## src/rtl/nn_pkg.sv

```systemverilog
// Shared neural-network pipeline package.
//   argmax_state_t  : scan FSM states used by argmax_classifier
//   activation_type : activation selector used by the dense layers
//   index_width()   : width of an index into an n-element vector (minimum 1)
package nn_pkg;

    typedef enum logic [1:0] {
        IDLE = 2'd0,
        SCAN = 2'd1,
        DONE = 2'd2
    } argmax_state_t;

    typedef enum logic [1:0] {
        ACT_NONE    = 2'd0,
        ACT_RELU    = 2'd1,
        ACT_SIGMOID = 2'd2,
        ACT_TANH    = 2'd3
    } activation_type;

    // A one-element vector still needs a 1-bit index port.
    function automatic int index_width(input int n);
        return (n <= 1) ? 1 : $clog2(n);
    endfunction

endpackage

```

## src/rtl/argmax_classifier.sv

```systemverilog
// argmax_classifier: output stage after the final dense layer. Snapshots the
// signed output vector on inputs_ready, scans one element per clock and
// reports the index of the largest element (lowest index wins ties).
//
// Ports
//   clock        : rising-edge clock
//   reset        : asynchronous, active-low reset
//   inputs_ready : one-cycle pulse, inputs valid this cycle
//   inputs       : NUM_INPUTS signed DATA_WIDTH-bit elements
//   class_index  : index of the maximum element, held until the next result
//   class_valid  : one-cycle pulse, class_index (and confidence outputs) valid
//   busy         : high while scanning
//   overrun      : sticky, inputs_ready seen while busy (cleared by reset only)
//   max_value    : winning value          (ARGMAX_CONFIDENCE_EN only)
//   margin       : winner minus runner-up (ARGMAX_CONFIDENCE_EN only)
//   state_dbg    : current FSM state, for observation only
//
// Handshake: there is no back-pressure. A vector is accepted on any clock edge
// where inputs_ready is high and the FSM is in IDLE or DONE; a pulse while
// busy is dropped and flagged in overrun. class_valid pulses for exactly one
// cycle, NUM_INPUTS edges after the accepting edge, and is never stalled.
//
// Configuration macro: ARGMAX_CONFIDENCE_EN adds runner-up tracking and the
// max_value / margin outputs.
module argmax_classifier
    import nn_pkg::*;
#(
    parameter int DATA_WIDTH  = 32,
    parameter int NUM_INPUTS  = 10,
    parameter int INDEX_WIDTH = index_width(NUM_INPUTS)
) (
    input  logic                         clock,
    input  logic                         reset,
    input  logic                         inputs_ready,
    input  logic signed [DATA_WIDTH-1:0] inputs [NUM_INPUTS],
    output logic [INDEX_WIDTH-1:0]       class_index,
    output logic                         class_valid,
    output logic                         busy,
    output logic                         overrun,
`ifdef ARGMAX_CONFIDENCE_EN
    output logic signed [DATA_WIDTH-1:0] max_value,
    output logic signed [DATA_WIDTH:0]   margin,
`endif
    output argmax_state_t                state_dbg
);

    localparam logic [INDEX_WIDTH-1:0] LAST_IDX = INDEX_WIDTH'(NUM_INPUTS - 1);
    localparam logic [INDEX_WIDTH-1:0] ONE_IDX  = INDEX_WIDTH'(1);

    argmax_state_t state_q, state_d;
    logic signed [DATA_WIDTH-1:0] snap_q [NUM_INPUTS];
    logic signed [DATA_WIDTH-1:0] snap_d [NUM_INPUTS];
    logic signed [DATA_WIDTH-1:0] best_q, best_d;
    logic [INDEX_WIDTH-1:0]       best_idx_q, best_idx_d;
    logic [INDEX_WIDTH-1:0]       idx_q, idx_d;
    logic [INDEX_WIDTH-1:0]       class_index_q, class_index_d;
    logic                         class_valid_q, class_valid_d;
    logic                         overrun_q, overrun_d;
    logic                         accept;
    logic signed [DATA_WIDTH-1:0] cur;
`ifdef ARGMAX_CONFIDENCE_EN
    localparam logic signed [DATA_WIDTH-1:0] MOST_NEG = {1'b1, {(DATA_WIDTH-1){1'b0}}};
    logic signed [DATA_WIDTH-1:0] runner_q, runner_d;
    logic signed [DATA_WIDTH-1:0] max_value_q, max_value_d;
    logic signed [DATA_WIDTH:0]   margin_q, margin_d;
`endif

    // DONE is the only non-busy state besides IDLE, so a vector may arrive in
    // the result cycle and start the next scan without a bubble.
    assign accept = inputs_ready && (state_q != SCAN);
    assign cur    = snap_q[idx_q];

    always_comb begin
        state_d       = state_q;
        snap_d        = snap_q;
        best_d        = best_q;
        best_idx_d    = best_idx_q;
        idx_d         = idx_q;
        class_index_d = class_index_q;
        // Registered on the edge leaving DONE, giving NUM_INPUTS edges of latency.
        class_valid_d = (state_q == DONE);
        overrun_d     = overrun_q | (inputs_ready && (state_q == SCAN));
`ifdef ARGMAX_CONFIDENCE_EN
        runner_d      = runner_q;
        max_value_d   = max_value_q;
        margin_d      = margin_q;
`endif

        if (state_q == DONE) begin
            class_index_d = best_idx_q;
`ifdef ARGMAX_CONFIDENCE_EN
            max_value_d   = best_q;
            // Sign-extend both operands so the difference cannot overflow.
            margin_d      = (NUM_INPUTS == 1) ? '0 :
                            ({best_q[DATA_WIDTH-1], best_q} - {runner_q[DATA_WIDTH-1], runner_q});
`endif
        end

        case (state_q)
            SCAN: begin
                // Strict compare keeps the lowest index on ties.
                if (cur > best_q) begin
                    best_d     = cur;
                    best_idx_d = idx_q;
                end
`ifdef ARGMAX_CONFIDENCE_EN
                if (cur > best_q) begin
                    runner_d = best_q;
                end else if (cur > runner_q) begin
                    runner_d = cur;
                end
`endif
                idx_d = idx_q + ONE_IDX;
                if (idx_q == LAST_IDX) begin
                    state_d = DONE;
                end
            end
            default: state_d = IDLE;
        endcase

        if (accept) begin
            snap_d     = inputs;
            best_d     = inputs[0];
            best_idx_d = '0;
            idx_d      = ONE_IDX;
            state_d    = (NUM_INPUTS == 1) ? DONE : SCAN;
`ifdef ARGMAX_CONFIDENCE_EN
            runner_d   = MOST_NEG;
`endif
        end
    end

    always_ff @(posedge clock or negedge reset) begin
        if (!reset) begin
            state_q       <= IDLE;
            best_q        <= '0;
            best_idx_q    <= '0;
            idx_q         <= '0;
            class_index_q <= '0;
            class_valid_q <= 1'b0;
            overrun_q     <= 1'b0;
`ifdef ARGMAX_CONFIDENCE_EN
            runner_q      <= '0;
            max_value_q   <= '0;
            margin_q      <= '0;
`endif
        end else begin
            state_q       <= state_d;
            best_q        <= best_d;
            best_idx_q    <= best_idx_d;
            idx_q         <= idx_d;
            class_index_q <= class_index_d;
            class_valid_q <= class_valid_d;
            overrun_q     <= overrun_d;
`ifdef ARGMAX_CONFIDENCE_EN
            runner_q      <= runner_d;
            max_value_q   <= max_value_d;
            margin_q      <= margin_d;
`endif
        end
    end

    // Snapshot contents are only meaningful after an accept, so no reset.
    always_ff @(posedge clock) begin
        snap_q <= snap_d;
    end

    assign class_index = class_index_q;
    assign class_valid = class_valid_q;
    assign busy        = (state_q == SCAN);
    assign overrun     = overrun_q;
    assign state_dbg   = state_q;
`ifdef ARGMAX_CONFIDENCE_EN
    assign max_value   = max_value_q;
    assign margin      = margin_q;
`endif

endmodule

```

## config.mk

```make
export PLATFORM = asap7
export DESIGN_NAME = argmax_classifier
export DESIGN_NICKNAME = d
export VERILOG_FILES = /design/src/rtl/nn_pkg.sv /design/src/rtl/argmax_classifier.sv
export SDC_FILE = /design/constraint.sdc
export NUM_CORES = 1
export LEC_CHECK = 0
export BUFFER_PORTS_ARGS = -buffer_cell BUFx4_ASAP7_75t_R
export CAP_MARGIN = 15
export CORE_UTILIZATION = 62
export CORNER = BC
export DETAILED_ROUTE_END_ITERATION = 7
export PLACE_DENSITY = 0.88
export SLEW_MARGIN = 20
export SYNTH_ARGS = -nofsm -noshare
export SYNTH_HDL_FRONTEND = slang
export SYNTH_SLANG_ARGS = --single-unit
```

## constraint.sdc

```tcl
# times in ps, capacitances in fF
create_clock -name clock -period 580 [get_ports clock]
set_input_delay 116 -clock clock [delete_from_list [all_inputs] [get_ports clock]]
set_output_delay 116 -clock clock [all_outputs]
set_load 0.5 [all_outputs]
```

==> results of run 1 <==
==> synth_stat cells, types with 18 or more instances <==
cell type | count | share of area
OR3x1 | 24 | 0.0082
AO221x1 | 27 | 0.015
DFFHQNx1 | 320 | 0.36
OA22x2 | 18 | 0.010
AO21x1 | 468 | 0.16
BUFx2 | 129 | 0.037
DFFASRHQNx1 | 48 | 0.071
NAND2x1 | 72 | 0.025
OA211x2 | 47 | 0.021
AND2x2 | 143 | 0.049
AND3x1 | 44 | 0.015
AOI21x1 | 36 | 0.016
AO32x1 | 39 | 0.018
AO22x1 | 21 | 0.011
BUFx3 | 19 | 0.0065
INVx1 | 103 | 0.018
NOR2x1 | 282 | 0.096
XNOR2x2 | 23 | 0.014
==> per-layer routing <==
metal	up-vias	GRT usage
M1	7238	-
M2	10200	0.360
M3	1821	0.292
M4	303	0.0703
M5	8	0.0525
M6	0	0
M7	-	0
==> final timing paths <==
kind	depth (start not counted)	end	startpoint	slack, ps
worst max-delay path	14	best_q[24]	idx_q[0]	41
worst min-delay path	2	snap_q[290]	snap_q[290]	44
worst max register to register	14	best_q[24]	idx_q[0]	41
worst min register to register	2	snap_q[290]	snap_q[290]	44
max in group asynchronous	1	best_q[10]	reset	492
min in group asynchronous	1	overrun	reset	46
==> per-stage QoR <==
step	area (sq um)	hold slack, ps	cells	setup slack [ps]	utilization
after floorplan	259	43.0	2003	207	-
after global placement	288	43.9	2351	98.5	0.700
after detailed placement	288	43.7	2352	98.5	0.701
after CTS	299	44.4	2429	94.2	0.728
after global routing	299	44.7	2429	59.3	0.728
final	299	44.4	2429	41.1	0.728
==> registers in the layout (all words and copies together), names as in the netlist <==
| register | cells |
|---|---|
| class_valid | 1 |
| state_dbg | 2 |
| best_q | 32 |
| idx_q | 4 |
| class_index | 4 |
| overrun | 1 |
| best_idx_q | 4 |
| snap_q | 320 |
==> layout make-up <==
type	count	share of cell area
multi-input cells	1325	0.430
flip-flops and latches	368	0.373
repair buffers	357	0.123
clock buffers	73	0.0362
inverters	104	0.0153
well taps	150	0.0146
tie cells	48	0.00702
clock inverters	4	0.00112
==> cells by family after synthesis <==
| logic type | Yosys count | synth area share |
|---|---|---|
| AO/OA/AOI/OAI | 709 | 0.279 |
| XOR/XNOR | 24 | 0.0150 |
| adder cells (fa/ha/maj) | 5 | 0.00255 |
| buffers and inverters | 262 | 0.0663 |
| flip-flops | 368 | 0.434 |
| other | 1 | 0.000170 |
| AND/OR/NAND/NOR | 587 | 0.203 |
==> worst min-delay path: stages (launching register included) <==
cell and delay, ps:
DFFHQNx1 38, NAND2x1 7, OA21x2 11
==> summary.md, run 1 <==
| Metric | Value |
|---|---|
| Effective utilization at floorplan | 0.625 |
| Synth Cell Area | 257 sq um |
| Maximum Capacitance Violations | 0 |
| Total CTS buffers | 42 |
| Number of levels in the clock H-tree | 2 |
| Overall Global Routing Usage | 0.157 |
| Cell variety after synth | 41 |
| Worst path top cell family by delay | simple AND/OR/NAND/NOR gates |
| Total global routing overflow | 0 |
| 1st-iter DRT viols | 762 |
| Number of warnings printed during yosys synthesis | 1 |
| IO Count | 332 |
| Total negative slack for setup checks | 0 ps |
| CTS tree | built |
| Placeable core area | 411 sq um |
| Number of flip-flops and latches in the synthesized netlist | 368 |
| Signal arrival time at the worst endpoint | 599 ps |
| Unrepaired setup endpoints after global routing | false |
| CTS clock-pin slew for the worst setup and hold paths | 13 ps |
| Largest net degree at the start of global routing | 203 |
| Maximum clock path buffer count | 3 |
| Area delta synth->final | 16.4% |
| Number of filler instances in the final layout | 2,050 |
| Minimum period implied by the final worst setup slack | 539 ps |
| Clock sink count | 368 |
| Number of hold violations in the final report | 0 |
| Instance count of the mapped netlist | 1,956 |
| CTS-repair resized insts | 0 |
| Number of routed nets with antenna violations | 0 |
| M3 wirelength from detailed routing | 2.97 mm |
| Hold bufs inserted after CTS | 0 |
| Amount of wire on M4 after detailed routing | 1.16 mm |
| Worst-path fanout max | 202 |
| Final worst clock skew | 6.29 ps |
| Length of the first detailed-routing pass in iterations | 4 |
| Routed length on M2 | 2.14 mm |
| Final WL | 6.62 mm |
| Share of cells above drive strength 1 | 0.310 |
| Via count of the first global-routing pass | 17,600 |
| Proportion of synthesized chip area in sequential cells | 0.434 |
| Slew headroom | 0.139 |
| Clock insertion delay at the later pin of the skew report | 78 ps |
| Outcome | completed |
| Worst path buffer plus inverter count | 3 |
| Gp weighted congestion | 0.642 |
| Async set or reset register ratio after synthesis | 0.130 |
| Top flip-flop cell by instance count after synthesis | DFFHQNx1 |
| Wire length of the first global-routing pass | 9.87 mm |
| Measured slew at the worst slew-check pin | 276 ps |
| Mapped Avg Cell Area | 0.131 sq um |
| Via count of the routed design | 19,600 |
| Average wire per standard cell | 2.73 microns |
| Uppermost metal layer occupied by signal nets | M6 |
| Start-to-end type of the worst setup path | flop to flop |
| Post-CTS setup-driven buffer insertion count | 0 |
| Data required time at the worst endpoint | 640 ps |
| Most common library cell in the layout ignoring fill and taps | AO21x1 |
| Average vias per placed instance | 8.05 |
| Critical path, cell by cell | BUFx24 > AND2x2 > AO21x1 > AOI22x1 > AO33x2 > XNOR2x2 > AND4x1 > AND5x2 > AOI21x1 > BUFx6f > BUFx6f > AND2x2 > AOI21x1 > AO32x1 |
| Clock tree root buffer cell | BUFx4 |
| Category of the worst setup path capture point | flop |
| Number of standard-cell rows in the floorplan | 75 |
| Highest achievable clock rate | 1.86 GHz |
| Worst-path cell with the longest stage delay | DFFASRHQNx1 |
| Final Max Slew Viols | 0 |
| Maximum cell stage delay along the critical path | 55 ps |
| DRC errors left | 0 |
| Count of endpoints failing setup in the final report | 0 |
| Number of buffer cells added on primary ports | 331 |
| Most frequent cells in the layout | AO21x1, BUFx4, DFFHQNx1 |
| Sequential cell area | 112 sq um |
| Vertical die dimension | 22.4 microns |
| Final clock period utilization by the worst path | 0.929 |
| Half-perimeter wire length after placement | 4.95 mm |
| Number of nets in the layout | 2,569 |
| Overall die width | 22.4 microns |
| Overall die area | 500 sq um |
| Area taken by multi-input logic gates | 129 sq um |
| Worst min path class | flop to flop |
| # diodes | 0 |
| Kind of launch point of the worst setup path | flop |
Power of run 1 is left out: the tool's default activity adds up to more than one toggle a clock period on the data nets, which glitch-free logic cannot reach.
==> run 2, diff against run 1 <==
BUFFER_PORTS_ARGS = -buffer_cell BUFx2_ASAP7_75t_R   (was -buffer_cell BUFx4_ASAP7_75t_R)
==> run 2 against run 1 <==
Setup slack got worse by 36 ps; cell area decreased by 2.9%; first-iteration DRC count unchanged; via count fell by 0.91%; sequential share of layout area up 1.1 points; core utilization decreased by 2.1 points; sequential cell count unchanged; clock skew is 0.27 ps lower; register-to-register slack worse by 36 ps; largest cell class unchanged.
==> summary.md, run 2 (synthesis results as in run 1) <==
| Metric | Value |
|---|---|
| Worst path top cell family by delay | compound AO/OA/AOI/OAI gates |
| Routed length on M2 | 2.09 mm |
| Kind of launch point of the worst setup path | flop |
| Register with the highest flop count | snap_q |
| Gp weighted congestion | 0.631 |
| Slew headroom | 0.248 |
| Via count of the routed design | 19,400 |
| IO Count | 332 |
| Amount of wire on M4 after detailed routing | 1.16 mm |
| Clock sink count | 368 |
| Area delta synth->final | 13.0% |
| Largest registers | snap_q x320, best_q x32 |
| Largest net degree at the start of global routing | 203 |
| Count of cell instances traversed by the critical path | 13 |
| Share of cells above drive strength 1 | 0.308 |
| Effective utilization at floorplan | 0.625 |
| Worst min path class | flop to flop |
| Number of buffer cells added on primary ports | 331 |
| Maximum Capacitance Violations | 0 |
| Total negative slack for setup checks | 0 ps |
| Clock tree root buffer cell | BUFx4 |
| Worst setup endpoint | best_q[28] |
| Number of standard-cell rows in the floorplan | 75 |
| Minimum period implied by the final worst setup slack | 575 ps |
| Length of the first detailed-routing pass in iterations | 5 |
| Area taken by multi-input logic gates | 129 sq um |
| Total CTS buffers | 43 |
| 1st-iter DRT viols | 762 |
| Max reg flops | 320 |
| Number of nets in the layout | 2,568 |
| Unrepaired setup endpoints after global routing | false |
| Depth of the worst register-to-register path | 13 |
| Data required time at the worst endpoint | 640 ps |
| Clock insertion delay at the later pin of the skew report | 78 ps |
| Half-perimeter wire length after placement | 4.88 mm |
| Outcome | completed |
| CTS tree | built |
| Average wire per standard cell | 2.71 microns |
| R2R Path End | best_q[28] |
| Via count of the first global-routing pass | 17,500 |
| M3 wirelength from detailed routing | 2.97 mm |
| Average vias per placed instance | 7.99 |
| Worst-path fanout max | 141 |
| Sequential cell area | 112 sq um |
| Setup slack, reg-to-reg | 5 ps |
| Most frequent cells in the layout | AO21x1, BUFx2, DFFHQNx1 |
| Hold bufs inserted after CTS | 0 |
| Number of filler instances in the final layout | 1,980 |
| Highest achievable clock rate | 1.74 GHz |
| Final WL | 6.59 mm |
| Final clock period utilization by the worst path | 0.991 |
| Post-CTS setup-driven buffer insertion count | 0 |
| Vertical die dimension | 22.4 microns |
| Category of the worst setup path capture point | flop |
| Placeable core area | 411 sq um |
| Count of endpoints failing setup in the final report | 0 |
| Total global routing overflow | 0 |
| Most common library cell in the layout ignoring fill and taps | AO21x1 |
| Maximum clock path buffer count | 3 |
| Overall die width | 22.4 microns |
| Overall Global Routing Usage | 0.155 |
| Startpoint of the most critical setup path | idx_q[0] |
| CTS clock-pin slew for the worst setup and hold paths | 12 ps |
| Beginning of the worst register-to-register path | idx_q[0] |
| Maximum cell stage delay along the critical path | 68 ps |
| DRC errors left | 0 |
| # diodes | 0 |
| CTS-repair resized insts | 0 |
| Signal arrival time at the worst endpoint | 635 ps |
| Wire length of the first global-routing pass | 9.75 mm |
| Number of levels in the clock H-tree | 2 |
| Final worst clock skew | 6.02 ps |
| Measured slew at the worst slew-check pin | 241 ps |
| Start-to-end type of the worst setup path | flop to flop |
| Worst path buffer plus inverter count | 3 |
| Overall die area | 500 sq um |
| Number of hold violations in the final report | 0 |
| Number of routed nets with antenna violations | 0 |
| Critical path, cell by cell | BUFx24 > BUFx24 > AND2x2 > AO21x1 > AO22x1 > OA22x2 > XNOR2x2 > AND4x1 > AND5x2 > AO211x2 > BUFx3 > AO21x1 > AO32x1 |
| Worst-path cell with the longest stage delay | AO211x2 |
| Final Max Slew Viols | 0 |
## run 2: changes by cell type in the layout (fill, tap and decap cells not counted), sizes merged
cell and change:
INV +2, BUF -5
## run 2: layout make-up
type,instances,area share
repair buffers,355,0.0969
clock inverters,6,0.00151
clock buffers,70,0.0369
tie cells,48,0.00723
inverters,104,0.0158
well taps,150,0.0151
flip-flops and latches,368,0.384
multi-input cells,1325,0.443
## run 2: worst min path at each step
| stage | startpoint | to | slack, ps | cells after the start |
|---|---|---|---|---|
| 6_report | snap_q[290] | snap_q[290] | 45 | 2 |
| 3_3_place_gp | snap_q[290] | snap_q[290] | 44 | 2 |
| 3_5_place_dp | snap_q[290] | snap_q[290] | 44 | 2 |
| 5_1_grt | inputs[44] | snap_q[44] | 45 | 2 |
| 2_1_floorplan | snap_q[290] | snap_q[290] | 43 | 2 |
| 4_1_cts | snap_q[290] | snap_q[290] | 45 | 2 |
## run 2: worst register-to-register path: stages (launching register included)
cell and delay [ps]:
DFFASRHQNx1 55, BUFx24 30, BUFx24 46, AND2x2 120, AO21x1 21, AO22x1 22, OA22x2 22, XNOR2x2 22
AND4x1 28, AND5x2 39, AO211x2 68, BUFx3 46, AO21x1 19, AO32x1 18
## run 2: routing by layer
metal / vias up / global-route usage / part of all wire
M1: 7234 / - / -
M2: 9949 / 0.357 / 0.32
M3: 1869 / 0.293 / 0.45
M4: 324 / 0.0610 / 0.18
M5: 2 / 0.0538 / 0.054
M6: 0 / 0 / 0.00030
M7: - / 0 / 0
## run 2: per-stage QoR
stage,setup slack (ps),hold WS (ps),util,instances,instance area [sq um]
after floorplan,207,43.0,-,2003,259
after global placement,103,43.9,0.678,2348,279
after detailed placement,97.2,44.2,0.678,2348,279
after CTS,91.3,44.9,0.705,2424,290
after global routing,6.23,45.1,0.706,2426,290
final,5.36,44.9,0.706,2426,290
Power of run 2 is left out for the same reason.
